==> src/rtl/sc_io_bcd_display.sv <==
// Two-channel binary-to-BCD seven-segment display driver for the data-memory I/O ports.
// Channels are converted one at a time by a shared double-dabble engine.
module sc_io_bcd_display #(
  parameter int unsigned SAT_MAX    = 999,
  parameter bit          BLANK_LEAD = 1'b1
) (
  input  logic        clock,
  input  logic        reset,
  input  logic [31:0] out_port0,
  input  logic [31:0] out_port1,
  output logic [6:0]  hex0,
  output logic [6:0]  hex1,
  output logic [6:0]  hex2,
  output logic [6:0]  hex3,
  output logic [6:0]  hex4,
  output logic [6:0]  hex5,
  output logic        busy
);

  localparam logic [31:0] SAT_W   = SAT_MAX;
  localparam logic [9:0]  SAT_BIN = SAT_W[9:0];

  typedef enum logic [1:0] {IDLE, SHIFT, DONE} state_t;

  state_t      state, state_next;
  logic [31:0] snap0, snap1;
  logic        pend0, pend1;
  logic [3:0]  cnt;
  logic [9:0]  bin;
  logic [11:0] bcd;
  logic        sel;
  logic        last;
  logic [3:0]  dig [6];

  logic        load;
  logic        pick;
  logic        chg0, chg1;
  logic [31:0] load_src;
  logic [11:0] bcd_adj;
  logic [21:0] shifted;

  assign chg0 = (out_port0 != snap0);
  assign chg1 = (out_port1 != snap1);

  always_comb begin
    state_next = state;
    load       = 1'b0;
    pick       = 1'b0;
    case (state)
      IDLE: begin
        if (pend0 || pend1) begin
          load       = 1'b1;
          pick       = (pend0 && pend1) ? ~last : pend1;
          state_next = SHIFT;
        end
      end
      SHIFT: begin
        if (cnt == 4'd9) state_next = DONE;
      end
      DONE: begin
        state_next = IDLE;
      end
      default: state_next = IDLE;
    endcase
  end

  assign load_src = pick ? snap1 : snap0;

  // Add-3 correction on each nibble precedes the shift, as in classic double dabble.
  always_comb begin
    bcd_adj = bcd;
    for (int unsigned i = 0; i < 3; i++) begin
      if (bcd[i*4 +: 4] >= 4'd5) bcd_adj[i*4 +: 4] = bcd[i*4 +: 4] + 4'd3;
    end
    shifted = {bcd_adj, bin} << 1;
  end

  always_ff @(posedge clock) begin
    if (reset) state <= IDLE;
    else       state <= state_next;
  end

  always_ff @(posedge clock) begin
    if (reset) begin
      snap0 <= '0;
      snap1 <= '0;
      pend0 <= 1'b0;
      pend1 <= 1'b0;
      cnt   <= '0;
      bin   <= '0;
      bcd   <= '0;
      sel   <= 1'b0;
      last  <= 1'b1;
      for (int unsigned i = 0; i < 6; i++) dig[i] <= '0;
    end else begin
      // A capture on the same edge as the load keeps pend set; the load used the old snap.
      if (chg0) begin
        snap0 <= out_port0;
        pend0 <= 1'b1;
      end else if (load && !pick) begin
        pend0 <= 1'b0;
      end
      if (chg1) begin
        snap1 <= out_port1;
        pend1 <= 1'b1;
      end else if (load && pick) begin
        pend1 <= 1'b0;
      end

      case (state)
        IDLE: begin
          if (load) begin
            sel <= pick;
            bin <= (load_src > SAT_W) ? SAT_BIN : load_src[9:0];
            bcd <= '0;
            cnt <= '0;
          end
        end
        SHIFT: begin
          bcd <= shifted[21:10];
          bin <= shifted[9:0];
          cnt <= cnt + 4'd1;
        end
        DONE: begin
          if (sel) begin
            dig[3] <= bcd[3:0];
            dig[4] <= bcd[7:4];
            dig[5] <= bcd[11:8];
          end else begin
            dig[0] <= bcd[3:0];
            dig[1] <= bcd[7:4];
            dig[2] <= bcd[11:8];
          end
          last <= sel;
        end
        default: ;
      endcase
    end
  end

  function automatic logic [6:0] seg(input logic [3:0] d, input logic blank);
    logic [6:0] s;
    case (d)
      4'd0:    s = 7'b1000000;
      4'd1:    s = 7'b1111001;
      4'd2:    s = 7'b0100100;
      4'd3:    s = 7'b0110000;
      4'd4:    s = 7'b0011001;
      4'd5:    s = 7'b0010010;
      4'd6:    s = 7'b0000010;
      4'd7:    s = 7'b1111000;
      4'd8:    s = 7'b0000000;
      4'd9:    s = 7'b0010000;
      default: s = 7'b1111111;
    endcase
    return blank ? 7'b1111111 : s;
  endfunction

  logic blank_h0, blank_t0, blank_h1, blank_t1;

  always_comb begin
    blank_h0 = BLANK_LEAD && (dig[2] == 4'd0);
    blank_t0 = blank_h0 && (dig[1] == 4'd0);
    blank_h1 = BLANK_LEAD && (dig[5] == 4'd0);
    blank_t1 = blank_h1 && (dig[4] == 4'd0);
  end

  assign hex0 = seg(dig[0], 1'b0);
  assign hex1 = seg(dig[1], blank_t0);
  assign hex2 = seg(dig[2], blank_h0);
  assign hex3 = seg(dig[3], 1'b0);
  assign hex4 = seg(dig[4], blank_t1);
  assign hex5 = seg(dig[5], blank_h1);
  assign busy = (state != IDLE);

endmodule

==> config.mk <==
export PLATFORM = ihp-sg13g2
export DESIGN_NAME = sc_io_bcd_display
export DESIGN_NICKNAME = d
export VERILOG_FILES = /design/src/rtl/sc_io_bcd_display.sv
export SDC_FILE = /design/constraint.sdc
export NUM_CORES = 1
export LEC_CHECK = 0
export CORE_MARGIN = 18
export CORE_UTILIZATION = 55
export CTS_CLUSTER_SIZE = 8
export DETAILED_ROUTE_END_ITERATION = 10
export DONT_BUFFER_PORTS = 1
export PLACE_DENSITY = 0.76
export SLEW_MARGIN = 20
export SYNTH_ARGS = -nofsm -noshare
export SYNTH_HDL_FRONTEND = slang
export SYNTH_SLANG_ARGS = --single-unit
==> constraint.sdc <==
create_clock -name clock -period 1.15 [get_ports clock]
set_clock_uncertainty 0.05 [all_clocks]
set_input_delay 0.23 -clock clock [delete_from_list [all_inputs] [get_ports clock]]
set_output_delay 0.23 -clock clock [all_outputs]
set_load 0.02 [all_outputs]
Word-level counts from Yosys, hierarchy flattened
Memory sizes are Yosys's and may differ from the RTL's.
Cells that the tools add are included.
{ "word_totals": {"memories": 7, "wordCells": 102, "mem_bits_rw": 24, "out_inout_bits": 43, "inputBits": 66, "ff_bits": 96, "latch_bits": 0, "rom_bits": 672} }
{ "mem_list": {"columns": ["memory", "words", "width", "rd", "rd_clocked_by_memory_dff", "wr", "line_no", "source"], "rows": [
  ["(no name shown)", 16, 7, 1, 0, 0, "143", "case (d)"],
  ["(no name shown)", 16, 7, 1, 0, 0, "143", null],
  ["(no name shown)", 16, 7, 1, 0, 0, "143", null],
  ["(no name shown)", 16, 7, 1, 0, 0, "143", null],
  ["(no name shown)", 16, 7, 1, 0, 0, "143", null],
  ["(no name shown)", 16, 7, 1, 0, 0, "143", null],
  ["1 more memories", null, null, null, null, null, null, null]
]} }
{ "op_classes": {"div": 0, "reduce_logical": 19, "magnitude_cmp": 4, "muxes": 43, "multipliers": 0, "n_eq_ne": 8, "n_shift": 0, "bitwise_logic": 7, "add_sub_neg": 4} }
{ "op_table": {"columns": ["op", "count"], "rows": [
  ["$ne 32x32->1", 2],
  ["$mux 4", 9],
  ["$gt 32x10->1 const B", 1],
  ["$mux 32", 1],
  ["$mux 7", 4],
  ["$pmux 12 s2", 1],
  ["$mux 10", 2],
  ["$pmux 10 s2", 1],
  ["$mux 1", 19],
  ["$logic_not 4->1", 4],
  ["$ge 4x3->1 const B", 3],
  ["$mux 12", 1],
  ["$add 4x2->4 const B", 2],
  ["$pmux 4 s2", 1],
  ["$reduce_bool 2->1", 4],
  ["$ne 2x2->1 const B", 3],
  ["$or 1x1->1", 6],
  ["$reduce_and 2->1", 3],
  ["$logic_and 1x1->1", 5],
  ["$add 4x1->4 const B", 1],
  ["$eq 4x4->1 const B", 1],
  ["$mux 2", 2],
  ["$pmux 2 s2", 1],
  ["$add 3x2->3 const B", 1],
  ["other kinds (7)", 7]
]} }

Longest topological paths before layout
Gate-level depths: netlist of the first run.
{ "depth": {"ltp_word": 9, "ltp_mapped": 8, "ltp_nobuf": 5} }

Worst setup path after synthesis of the first run
OpenSTA, ideal clock, no wires.
{ "synth_path": {"path_type": "register -> register", "startpoint": "register state[1]", "endpoint": "register bin[3]", "path_stages_with_launch": 8, "setup_ns": 0.118, "arrival_time_ns": 1.037, "slack_ns": -0.055, "n_path_buf": 2, "path_cell_list": "dfrbpq_1 buf_8 nor2_2 nand3_1 buf_4 or3_1 a221oi_1 a21o_1"} }
{ "synth_via": {"elab_chain_cells": 7, "elab_cells_between_ends": 12, "classes_between": "order compare (1); eq/ne (2); mux (6); reduce/logical (3)"} }
{ "synth_lines": {"columns": ["item", "line_no", "source"], "rows": [
  ["start, declared", "25", "state_t state, state_next;"],
  ["start signal, assigned", "80", "else state <= state_next;"],
  ["$logic_not 2->1", "49, 110", null],
  ["$mux 1", "49", "case (state)"],
  ["$mux 32", "67", "assign load_src = pick ? snap1 : snap0;"],
  ["$gt 32x10->1", "114", "bin <= (load_src > SAT_W) ? SAT_BIN : load_src[9:0];"],
  ["$mux 10", "114", null],
  ["$mux 10", "112", "if (load) begin"],
  ["$pmux 10 s2", "110", "case (state)"],
  ["end signal, assigned", "114", null],
  ["end signal, assigned", "121", "bin <= shifted[9:0];"],
  ["end, declared", "29", "logic [9:0] bin;"]
]} }
Parallel ways exist; a longest one is shown, timed or not. The select of a mux whose other input is x is not followed.
A chain may end at the register's enable or synchronous reset.

==> flow_summary.yaml, run 1 <==
power_and_ir_drop:
  combPwrFrac_pct: 7.1
  p_sw_share_pct: 18.6
  p_leak_nw: 379
  peakVddDrop_uv: 15700
  pwr-share-clk_pct: 46.7
  fin_total_pwr_mw: 12.8
  p_int_mw: 10.5
  power.density_mw_per_mm2: 701
  power_switching_mw: 2.38
  sequentialPowerShare_pct: 46.2
worst_setup_path:
  r2r-start: "snap0[28]$_SDFFE_PP0P_"
  worstPathRequired_ns: 0.87
  cp-endpoint: "hex4[4]"
  crit_chain: "nor3_2 > nand2b_2 > nor2_2 > nor2_1 > o21ai_1 > buf_2"
  worst-setup-path-type: "flip-flop to primary output"
  startpoint_type: "flip-flop"
  ff2ff_path_depth: 7
  crit_path_top_delay_cell: "dfrbpq_2"
  crit_arrival_ns: 1.19
  cp-end-kind: "primary output"
  crit_path_start: "dig[5][2]$_SDFFCE_PN0P_"
  rrSetupSlack_ns: -0.32
  slowest_delay_ns: 0.18
  path_max_fanout: 3
  r2r-end: "bin[5]$_SDFFE_PP0P_"
synth:
  synth.distinct_cells: 29
  syn_inst: 725
  synth_flop_cell: "dfrbpq_1"
  ys_warn_count: 1
  ys_seq_elements: 120
  syn_avg_cell_area_sq_um: 16.1
  netlist.area_leader.share_pct: 50.4
  ys_seq_area_share_pct: 50.4
  syn_area_sq_mm: 0.0117
  synth_area_leaders: "dfrbpq_1, xor2_1, nor2b_1"
  yosysTopAreaCell: "dfrbpq_1"
run_status:
  violations: "fanout limit, setup timing"
  status: "complete, but fails checks"
drt:
  wl_metal4_microns: 5280
  vias_per_cell: 6.64
  post-route-drc-count: 0
  first_iter_violations: 884
  routedLengthmetal2_microns: 19600
  wl_per_cell_microns: 35.1
  first_pass_iters: 5
  wirelength_microns: 40300
  vias: 7631
  wl_metal3_microns: 15400
  ant_nets: 0
clocking:
  clk_latency_ns: 0.37
  cts_buffers: 49
  cts_tree: "built"
  cts_root_buf: "buf_8"
  cts.path.max_buffers: 3
  cts_htree_levels: 5
  cts.sinks: 120
  clk_pin_slew_worst_paths_ns: 0.03
floorplan:
  core_area_sq_mm: 0.0208
  row_count: 38
  io_pins: 109
  die_y_microns: 182
  nWellTaps: 0
  fp.dieW_microns: 182
  dieArea_sq_mm: 0.0330
  initial_utilization_pct: 56.0
sta:
  fmax_ghz: 0.679
  relSlewSlack_pct: 88.4
  worst_slew_pin_slew_ns: 0.290
  layout_setup_ws_ns: -0.324
  rsz0062_at_grt: "true"
  finalCriticalPeriod_ns: 1.47
  drv_slew: 0
  finalHoldViolations: 0
  post-route-period-util_pct: 128
  drv_fanout: 1
  setup_viol: 57
layout:
  final_util_pct: 87.9
  drive_gt1_share_pct: 22.6
  multi_input_area_sq_mm: 0.00556
  fin_nets: 1209
  fill_cells: 524
  antenna_cells: 0
  seq_area_sq_mm: 0.00593
  syn_to_final_growth_pct: 57.0
placed_design:
  gp_congestion: 0.530
  portBuffers: 0
  dp_hpwl_microns: 17100
min_path:
  hp-class: "primary input to flip-flop"
grt:
  grt_pass1_vias: 6943
  grt.overflow.total: 0
  grt_start_max_net_pins: 76
  antenna_found_initial: 0
  grt_pass1_wl_microns: 52200
  groute.usage.overall_pct: 14.0
flow_run:
  drv_cap: 0
[metal layers]
metal	share of wire, %	track usage [%]
Metal3	38	19.1
Metal2	49	37.5
Metal5	0.12	0
Metal4	13	1.88
[timing repair]
action,in CTS,in global routing
setup endpoints to repair,72,95
gates resized for setup,110,109
setup buffers,26,28
pin swaps,48,62
endpoints found under the hold margin,73,1
hold buffers,128,1
[final cells by class]
type / count / area share (%)
clock inverter: 8 / 0.238
timing repair buffer: 306 / 22.4
tie: 120 / 4.76
clock buffer: 49 / 8.21
inverter: 50 / 1.61
sequential: 120 / 32.4
multi-input combinational: 496 / 30.3
[sequential cells by signal, indices dropped and copies added (netlist names), 2 cells and up]
signal and cells:
bin 10, dig 24, state 2, bcd 12, snap0 32, cnt 4
snap1 32
[placed cells by master, fill, tap and decap left out, types with 28 or more instances in the layout]
cell type / count
dlygate4sd3_1: 129
tiehi: 120
dfrbpq_1: 89
buf_1: 86
nor2b_1: 65
buf_8: 65
o21ai_1: 54
inv_1: 53
buf_2: 49
xor2_1: 44
a22oi_1: 41
a21oi_1: 38
dfrbpq_2: 31
xnor2_1: 29
nand2_1: 28
[cell families after synthesis]
logic type	after synthesis	synth area share (%)
mux	11	1.71
compound gates	164	13.7
other cells	1	0.0622
simple gates	248	18.9
flops	120	50.4
buf+inv	108	6.19
xor+xnor	73	9.08
[how the worst min path moves through the flow]
stage,startpoint,endpoint,slack (ns),cells after the start
3_3_place_gp,bin[0]$_SDFFE_PP0P_,bin[0]$_SDFFE_PP0P_,0.24,2
3_5_place_dp,bin[0]$_SDFFE_PP0P_,bin[0]$_SDFFE_PP0P_,0.24,2
2_1_floorplan,bin[0]$_SDFFE_PP0P_,bin[0]$_SDFFE_PP0P_,0.22,2
6_report,reset,bin[4]$_SDFFE_PP0P_,0.03,2
5_1_grt,reset,bin[0]$_SDFFE_PP0P_,0.08,2
4_1_cts,reset,bin[3]$_SDFFE_PP0P_,0.006,2
[cell usage after synthesis, drive strengths merged (13+ instances only)]
master and number:
nand2 34, nor2 44, nand4 13, a21oi 60, xnor2 29, nor4 22
a22oi 41, o21ai 54, nor2b 68, inv 50, xor2 44, nand2b 14
nor3 19, buf 58, dfrbpq 120
[worst max-delay path, delay by kind of cell, from the launching register on]
| kind | cells | cell delay, ns |
|---|---|---|
| simple gates | 4 | 0.42 |
| compound gates | 1 | 0.10 |
| buf+inv | 1 | 0.13 |
| flops | 1 | 0.18 |
[through the flow]
step | instances | worst slack [ns] | instance area, sq um | TNS (ns) | hold WS [ns]
after CTS | 1127 | -0.297 | 17500 | -8.00 | 0.00647
after floorplan | 844 | -0.0247 | 12600 | -0.0494 | 0.224
after global placement | 917 | -0.107 | 13200 | -0.795 | 0.242
after global routing | 1149 | -0.415 | 18300 | -14.80 | 0.0818
final | 1149 | -0.324 | 18300 | -10.44 | 0.0314
after detailed placement | 917 | -0.160 | 13200 | -1.39 | 0.243
[power groups by stage]
stage	Combinational, mW	Sequential (mW)	Clock, mW
final	0.918	5.93	5.99
after detailed placement	0.440	5.92	0
after global routing	0.951	5.94	6.17
after floorplan	0.347	5.91	0
after CTS	0.726	5.89	5.79
after global placement	0.431	5.91	0
No activity file was read; power rests on OpenSTA's default activity.
==> inputs of run 2 (changes only) <==
--- a/config.mk
+++ b/config.mk
@@ -5,12 +5,13 @@
 export SDC_FILE = /design/constraint.sdc
 export NUM_CORES = 1
 export LEC_CHECK = 0
+export CAP_MARGIN = 20
 export CORE_MARGIN = 18
 export CORE_UTILIZATION = 55
 export CTS_CLUSTER_SIZE = 8
 export DETAILED_ROUTE_END_ITERATION = 10
 export DONT_BUFFER_PORTS = 1
-export PLACE_DENSITY = 0.76
+export PLACE_DENSITY = 0.73
 export SLEW_MARGIN = 20
 export SYNTH_ARGS = -nofsm -noshare
 export SYNTH_HDL_FRONTEND = slang
==> constraint.sdc (replaced) <==
create_clock -name clock -period 1.4 [get_ports clock]
set_clock_uncertainty 0.05 [all_clocks]
set_input_delay 0.28 -clock clock [delete_from_list [all_inputs] [get_ports clock]]
set_output_delay 0.28 -clock clock [all_outputs]
set_load 0.02 [all_outputs]
==> flow_summary.yaml, run 2 (synthesis results as in run 1) <==
power_and_ir_drop:
  p_leak_nw: 427
  pwr-share-clk_pct: 47.0
  peakVddDrop_uv: 14800
  p_sw_share_pct: 17.8
  power.density_mw_per_mm2: 614
  combPwrFrac_pct: 6.1
  fin_total_pwr_mw: 10.4
  p_int_mw: 8.54
  power_switching_mw: 1.85
  sequentialPowerShare_pct: 46.9
layout:
  fin_cells: 1052
  final_cell_mix: "dlygate4sd3_1, tiehi, dfrbpq_1, nor2b_1, inv_1"
  antenna_cells: 0
  final_common_cell: "dlygate4sd3_1"
  final_util_pct: 81.2
  drive_gt1_share_pct: 14.7
  syn_to_final_growth_pct: 44.9
  fin_nets: 1112
  reg_top3: "snap0 (32), snap1 (32), dig (24)"
worst_setup_path:
  startpoint_type: "flip-flop"
  crit_arrival_ns: 1.16
  slowest_delay_ns: 0.18
  path_buf_inv: 2
  r2r-end: "bin[5]$_SDFFE_PP0P_"
  worstPathRequired_ns: 1.07
  rrSetupSlack_ns: -0.07
  crit_path_top_delay_cell: "dfrbpq_2"
  crit_path_frequent_cell: "nor2_2"
  crit_chain: "nor2_2 > nand3b_1 > buf_4 > nor2_2 > nor2_2 > o21ai_1 > buf_2"
  r2r-start: "snap1[26]$_SDFFE_PP0P_"
  worst-setup-path-type: "flip-flop to primary output"
  path_delay_family: "simple AND/OR/NAND/NOR gates"
  path_max_fanout: 3
  ff2ff_path_depth: 7
  cp-end-kind: "primary output"
clocking:
  cts_tree: "built"
  cts.sinks: 120
  cts.path.max_buffers: 3
  cts_root_buf: "buf_8"
  clk_pin_slew_worst_paths_ns: 0.03
  cts_buffers: 49
  clk_latency_ns: 0.38
  cts_htree_levels: 5
min_path:
  holdPathEnd: "snap1[10]$_SDFFE_PP0P_"
  hp-class: "primary input to flip-flop"
  hp-start: "reset"
  holdPathStages: 1
drt:
  first_iter_violations: 671
  first_pass_iters: 4
  wl_metal4_microns: 3490
  vias_per_cell: 6.42
  vias: 6759
  wirelength_microns: 34200
  wl_per_cell_microns: 32.5
  wl_metal3_microns: 13200
  post-route-drc-count: 0
  ant_nets: 0
  routedLengthmetal2_microns: 17500
floorplan:
  io_pins: 109
  fp.dieW_microns: 182
  initial_utilization_pct: 56.0
  row_count: 38
  nWellTaps: 0
  dieArea_sq_mm: 0.0330
  die_y_microns: 182
  core_area_sq_mm: 0.0208
sta:
  finalHoldViolations: 2
  layout_setup_ws_ns: -0.0923
  fmax_ghz: 0.670
  post-route-period-util_pct: 107
  drv_slew: 0
  drv_fanout: 1
  finalCriticalPeriod_ns: 1.49
  relSlewSlack_pct: 85.1
  whs_ns: -0.0330
  rsz0062_at_grt: "true"
  setup_viol: 20
  worst_slew_pin_slew_ns: 0.373
placed_design:
  dp_hpwl_microns: 16600
  dp_cells: 836
  portBuffers: 0
  gp_congestion: 0.512
  dp_slack_ns: 0.00368
grt:
  groute.usage.overall_pct: 12.5
  antenna_found_initial: 0
  grt_pass1_vias: 6434
  grt.overflow.total: 0
  grt_start_max_net_pins: 78
  grt_pass1_wl_microns: 46800
run_status:
  status: "complete, but fails checks"
  violations: "hold timing, fanout limit, setup timing"
flow_run:
  drv_cap: 0
[run 2: worst max path at each step]
| stage | startpoint | end | cells after the start |
|---|---|---|---|
| 2_1_floorplan | state[1]$_SDFFE_PP0P_ | bin[3]$_SDFFE_PP0P_ | 7 |
| 3_3_place_gp | snap1[31]$_SDFFE_PP0P_ | bin[3]$_SDFFE_PP0P_ | 5 |
| 3_5_place_dp | snap1[31]$_SDFFE_PP0P_ | bin[4]$_SDFFE_PP0P_ | 5 |
| 4_1_cts | dig[2][1]$_SDFFCE_PN0P_ | hex1[4] | 6 |
| 5_1_grt | dig[2][1]$_SDFFCE_PN0P_ | hex1[4] | 7 |
| 6_report | dig[2][2]$_SDFFCE_PN0P_ | hex1[4] | 7 |
[run 2: power groups by stage]
| stage | clock (mW) | combinational [mW] | sequential [mW] |
|---|---|---|---|
| finish | 4.88 | 0.631 | 4.87 |
| global route | 5.05 | 0.663 | 4.88 |
| CTS | 4.74 | 0.537 | 4.84 |
| detailed placement | 0 | 0.318 | 4.87 |
| global placement | 0 | 0.312 | 4.87 |
| floorplan | 0 | 0.283 | 4.85 |
[run 2: metrics by stage]
step | cell area (sq um) | TNS [ns] | hold slack (ns)
6_report | 16900 | -0.988 | -0.0330
5_1_grt | 16900 | -2.95 | 0.0370
4_1_cts | 16400 | -0.697 | 0.0122
3_5_place_dp | 12500 | 0 | 0.252
3_3_place_gp | 12500 | 0 | 0.237
2_1_floorplan | 12500 | 0 | 0.224
[run 2: routing by layer]
metal   share of wire (%)  global-route usage, %
Metal4                 10                   1.47
Metal2                 51                   33.5
Metal5               0.30                 0.0423
Metal3                 38                   17.0
[run 2: layout make-up]
type	instances	area [sq um]
Tie cell	120	871
Timing Repair Buffer	209	2980
Clock buffer	49	1500
Fill cell	672	3910
Clock inverter	8	43.5
Sequential cell	120	5920
Inverter	50	276
Multi-Input combinational cell	496	5310
[run 2: timing repair]
action | CTS | global route
cloned | 0 | 0
endpoints found under the hold margin | 72 | 0
setup endpoints to repair | 40 | 53
pin swaps | 19 | 35
gates resized for setup | 48 | 66
setup buffers | 15 | 18
hold buffers | 128 | 0
==> inputs of run 3 (changes only) <==
--- a/config.mk
+++ b/config.mk
@@ -5,13 +5,14 @@
 export SDC_FILE = /design/constraint.sdc
 export NUM_CORES = 1
 export LEC_CHECK = 0
+export ABC_AREA = 1
 export CAP_MARGIN = 20
 export CORE_MARGIN = 18
 export CORE_UTILIZATION = 55
 export CTS_CLUSTER_SIZE = 8
 export DETAILED_ROUTE_END_ITERATION = 10
 export DONT_BUFFER_PORTS = 1
-export PLACE_DENSITY = 0.73
+export PLACE_DENSITY = 0.76
 export SLEW_MARGIN = 20
 export SYNTH_ARGS = -nofsm -noshare
 export SYNTH_HDL_FRONTEND = slang
==> constraint.sdc (replaced) <==
create_clock -name clock -period 1.21 [get_ports clock]
set_clock_uncertainty 0.05 [all_clocks]
set_input_delay 0.242 -clock clock [delete_from_list [all_inputs] [get_ports clock]]
set_output_delay 0.242 -clock clock [all_outputs]
set_load 0.02 [all_outputs]
==> flow_summary.yaml, run 3 <==
run_status:
  status: "complete, but fails checks"
  violations: "fanout limit, setup timing"
layout:
  antenna_cells: 0
  final_util_pct: 83.4
  fin_area_sq_mm: 0.0172
  syn_to_final_growth_pct: 49.9
  final_cell_mix: "dlygate4sd3_1, tiehi, dfrbpq_1, inv_1, o21ai_1"
  drive_gt1_share_pct: 19.8
  fin_nets: 1215
  reg_top3: "snap0 (32), snap1 (32), dig (24)"
  fill_cells: 629
  final_common_cell: "dlygate4sd3_1"
drt:
  vias_per_cell: 6.34
  wl_metal3_microns: 12800
  vias: 7325
  wirelength_microns: 36100
  ant_nets: 0
  first_iter_violations: 714
  post-route-drc-count: 0
  routedLengthmetal2_microns: 18500
  first_pass_iters: 5
  wl_per_cell_microns: 31.3
  wl_metal4_microns: 4800
worst_setup_path:
  path_max_fanout: 8
  cp-end-kind: "flip-flop"
  worst-setup-path-type: "flip-flop to flip-flop"
  worstPathRequired_ns: 1.38
  r2r-end: "bin[0]$_SDFFE_PP0P_"
  ff2ff_path_depth: 8
  rrSetupSlack_ns: -0.29
  crit_path_start: "snap1[23]$_SDFFE_PP0P_"
  crit_arrival_ns: 1.67
  startpoint_type: "flip-flop"
  r2r-start: "snap1[23]$_SDFFE_PP0P_"
  cp-endpoint: "bin[0]$_SDFFE_PP0P_"
sta:
  drv_slew: 0
  post-route-period-util_pct: 124
  relSlewSlack_pct: 85.9
  whs_ns: 0.0169
  setup_viol: 53
  fmax_ghz: 0.667
  layout_setup_ws_ns: -0.288
  worst_slew_pin_slew_ns: 0.353
  finalCriticalPeriod_ns: 1.50
  rsz0062_at_grt: "true"
  drv_fanout: 1
  finalHoldViolations: 0
synth:
  netlist.area_leader.share_pct: 51.1
  synthTopCellsByCount: "dfrbpq_1, inv_1, nand2_1"
  ys_warn_count: 1
  synth_area_leaders: "dfrbpq_1, nand2_1, o21ai_1"
  syn_avg_cell_area_sq_um: 15.0
  synth_flop_cell: "dfrbpq_1"
  syn_area_sq_mm: 0.0115
  yosysTopAreaCell: "dfrbpq_1"
  synth.distinct_cells: 29
  ys_seq_elements: 120
  yosysMostFrequentCell: "dfrbpq_1"
  syn_inst: 768
  ys_seq_area_share_pct: 51.1
floorplan:
  initial_utilization_pct: 55.6
  die_y_microns: 181
  core_area_sq_mm: 0.0207
  dieArea_sq_mm: 0.0326
  nWellTaps: 0
  row_count: 38
  io_pins: 109
  fp.dieW_microns: 181
clocking:
  cts_tree: "built"
  cts.path.max_buffers: 3
  cts_root_buf: "buf_8"
  cts_buffers: 49
  clk_latency_ns: 0.36
  cts_htree_levels: 5
  cts.sinks: 120
  clk_pin_slew_worst_paths_ns: 0.02
flow_run:
  drv_cap: 0
placed_design:
  dpl_cell_area_sq_mm: 0.0124
  dp_hpwl_microns: 16800
  dp_slack_ns: -0.0931
  gp_congestion: 0.516
  portBuffers: 0
min_path:
  hp-class: "primary input to flip-flop"
grt:
  groute.usage.overall_pct: 12.9
  grt_pass1_vias: 6847
  grt_pass1_wl_microns: 49100
  antenna_found_initial: 0
  grt_start_max_net_pins: 69
  grt.overflow.total: 0
power_and_ir_drop:
  p_leak_nw: 402
  fin_total_pwr_mw: 12.0
  power.density_mw_per_mm2: 697
  peakVddDrop_uv: 16200
==> run 3: how the worst min path moves through the flow <==
stage | start | to | slack [ns] | cells past startpoint
2_1_floorplan | cnt[3]$_SDFFE_PP0P_ | cnt[3]$_SDFFE_PP0P_ | 0.22 | 1
5_1_grt | reset | dig[4][1]$_SDFFCE_PN0P_ | 0.04 | 3
3_3_place_gp | cnt[3]$_SDFFE_PP0P_ | cnt[3]$_SDFFE_PP0P_ | 0.23 | 1
6_report | reset | dig[4][1]$_SDFFCE_PN0P_ | 0.02 | 3
3_5_place_dp | bin[9]$_SDFFE_PP0P_ | bcd[0]$_SDFFE_PP0P_ | 0.25 | 2
4_1_cts | reset | dig[1][1]$_SDFFCE_PN0P_ | 0.03 | 3
==> run 3: critical path, cell delays in order, from the launching register on <==
cell and delay [ns]:
dfrbpq_1 0.20, nor2_1 0.13, nand4_1 0.26, nor2_2 0.14
nand2_2 0.10, nand2_2 0.11, nand2_2 0.10, o21ai_1 0.16
a21oi_1 0.12
==> run 3: cells by family (layout without fill, tap and decap cells) <==
logic type	after synthesis	in the layout	share of synthesized area, %
and+or+nand+nor	326	326	23.6
AOI/OAI and AO/OA	146	146	12.4
buffers and inverters	130	398	7.12
DFF	120	120	51.1
xor gates and xnor gates	45	45	5.68
other	1	120	0.0631
==> run 3: what timing repair did <==
item	in CTS	in global routing
pin swaps	40	54
setup buffers	46	35
gates resized for setup	100	80
hold buffers	127	0
endpoints found under the setup margin	54	88
cloned	0	0
endpoints found under the hold margin	82	0
==> run 3: cell type report <==
cell class	count	area, sq um	area share (%)
clock buffers	49	1500	8.72
clock inverters	8	43.5	0.253
inverters	103	640	3.72
multi-input cells	517	5150	29.9
flip-flops and latches	120	5930	34.4
tie cells	120	871	5.05
repair buffers	238	3100	18.0
==> run 3: where the power goes <==
group / total, mW / internal, mW / switching (mW)
Sequential: 5.61 / 5.52 / 0.0871
Clock: 5.62 / 3.93 / 1.69
Combinational: 0.793 / 0.409 / 0.384
Total: 12.0 / 9.86 / 2.16
==> run 3: routing by layer <==
metal	track usage, %	share of wire, %	up-vias
Metal4	1.68	13	11
Metal2	36.3	51	3442
Metal1	-	-	3258
Metal3	16.4	35	614
Metal5	0	0.16	-
==> run 3: through the flow <==
step,TNS [ns],cells
final,-7.09,1155
after global routing,-11.69,1155
after CTS,-4.53,1124
after detailed placement,-0.792,894
after global placement,-0.00746,894
after floorplan,-0.108,887
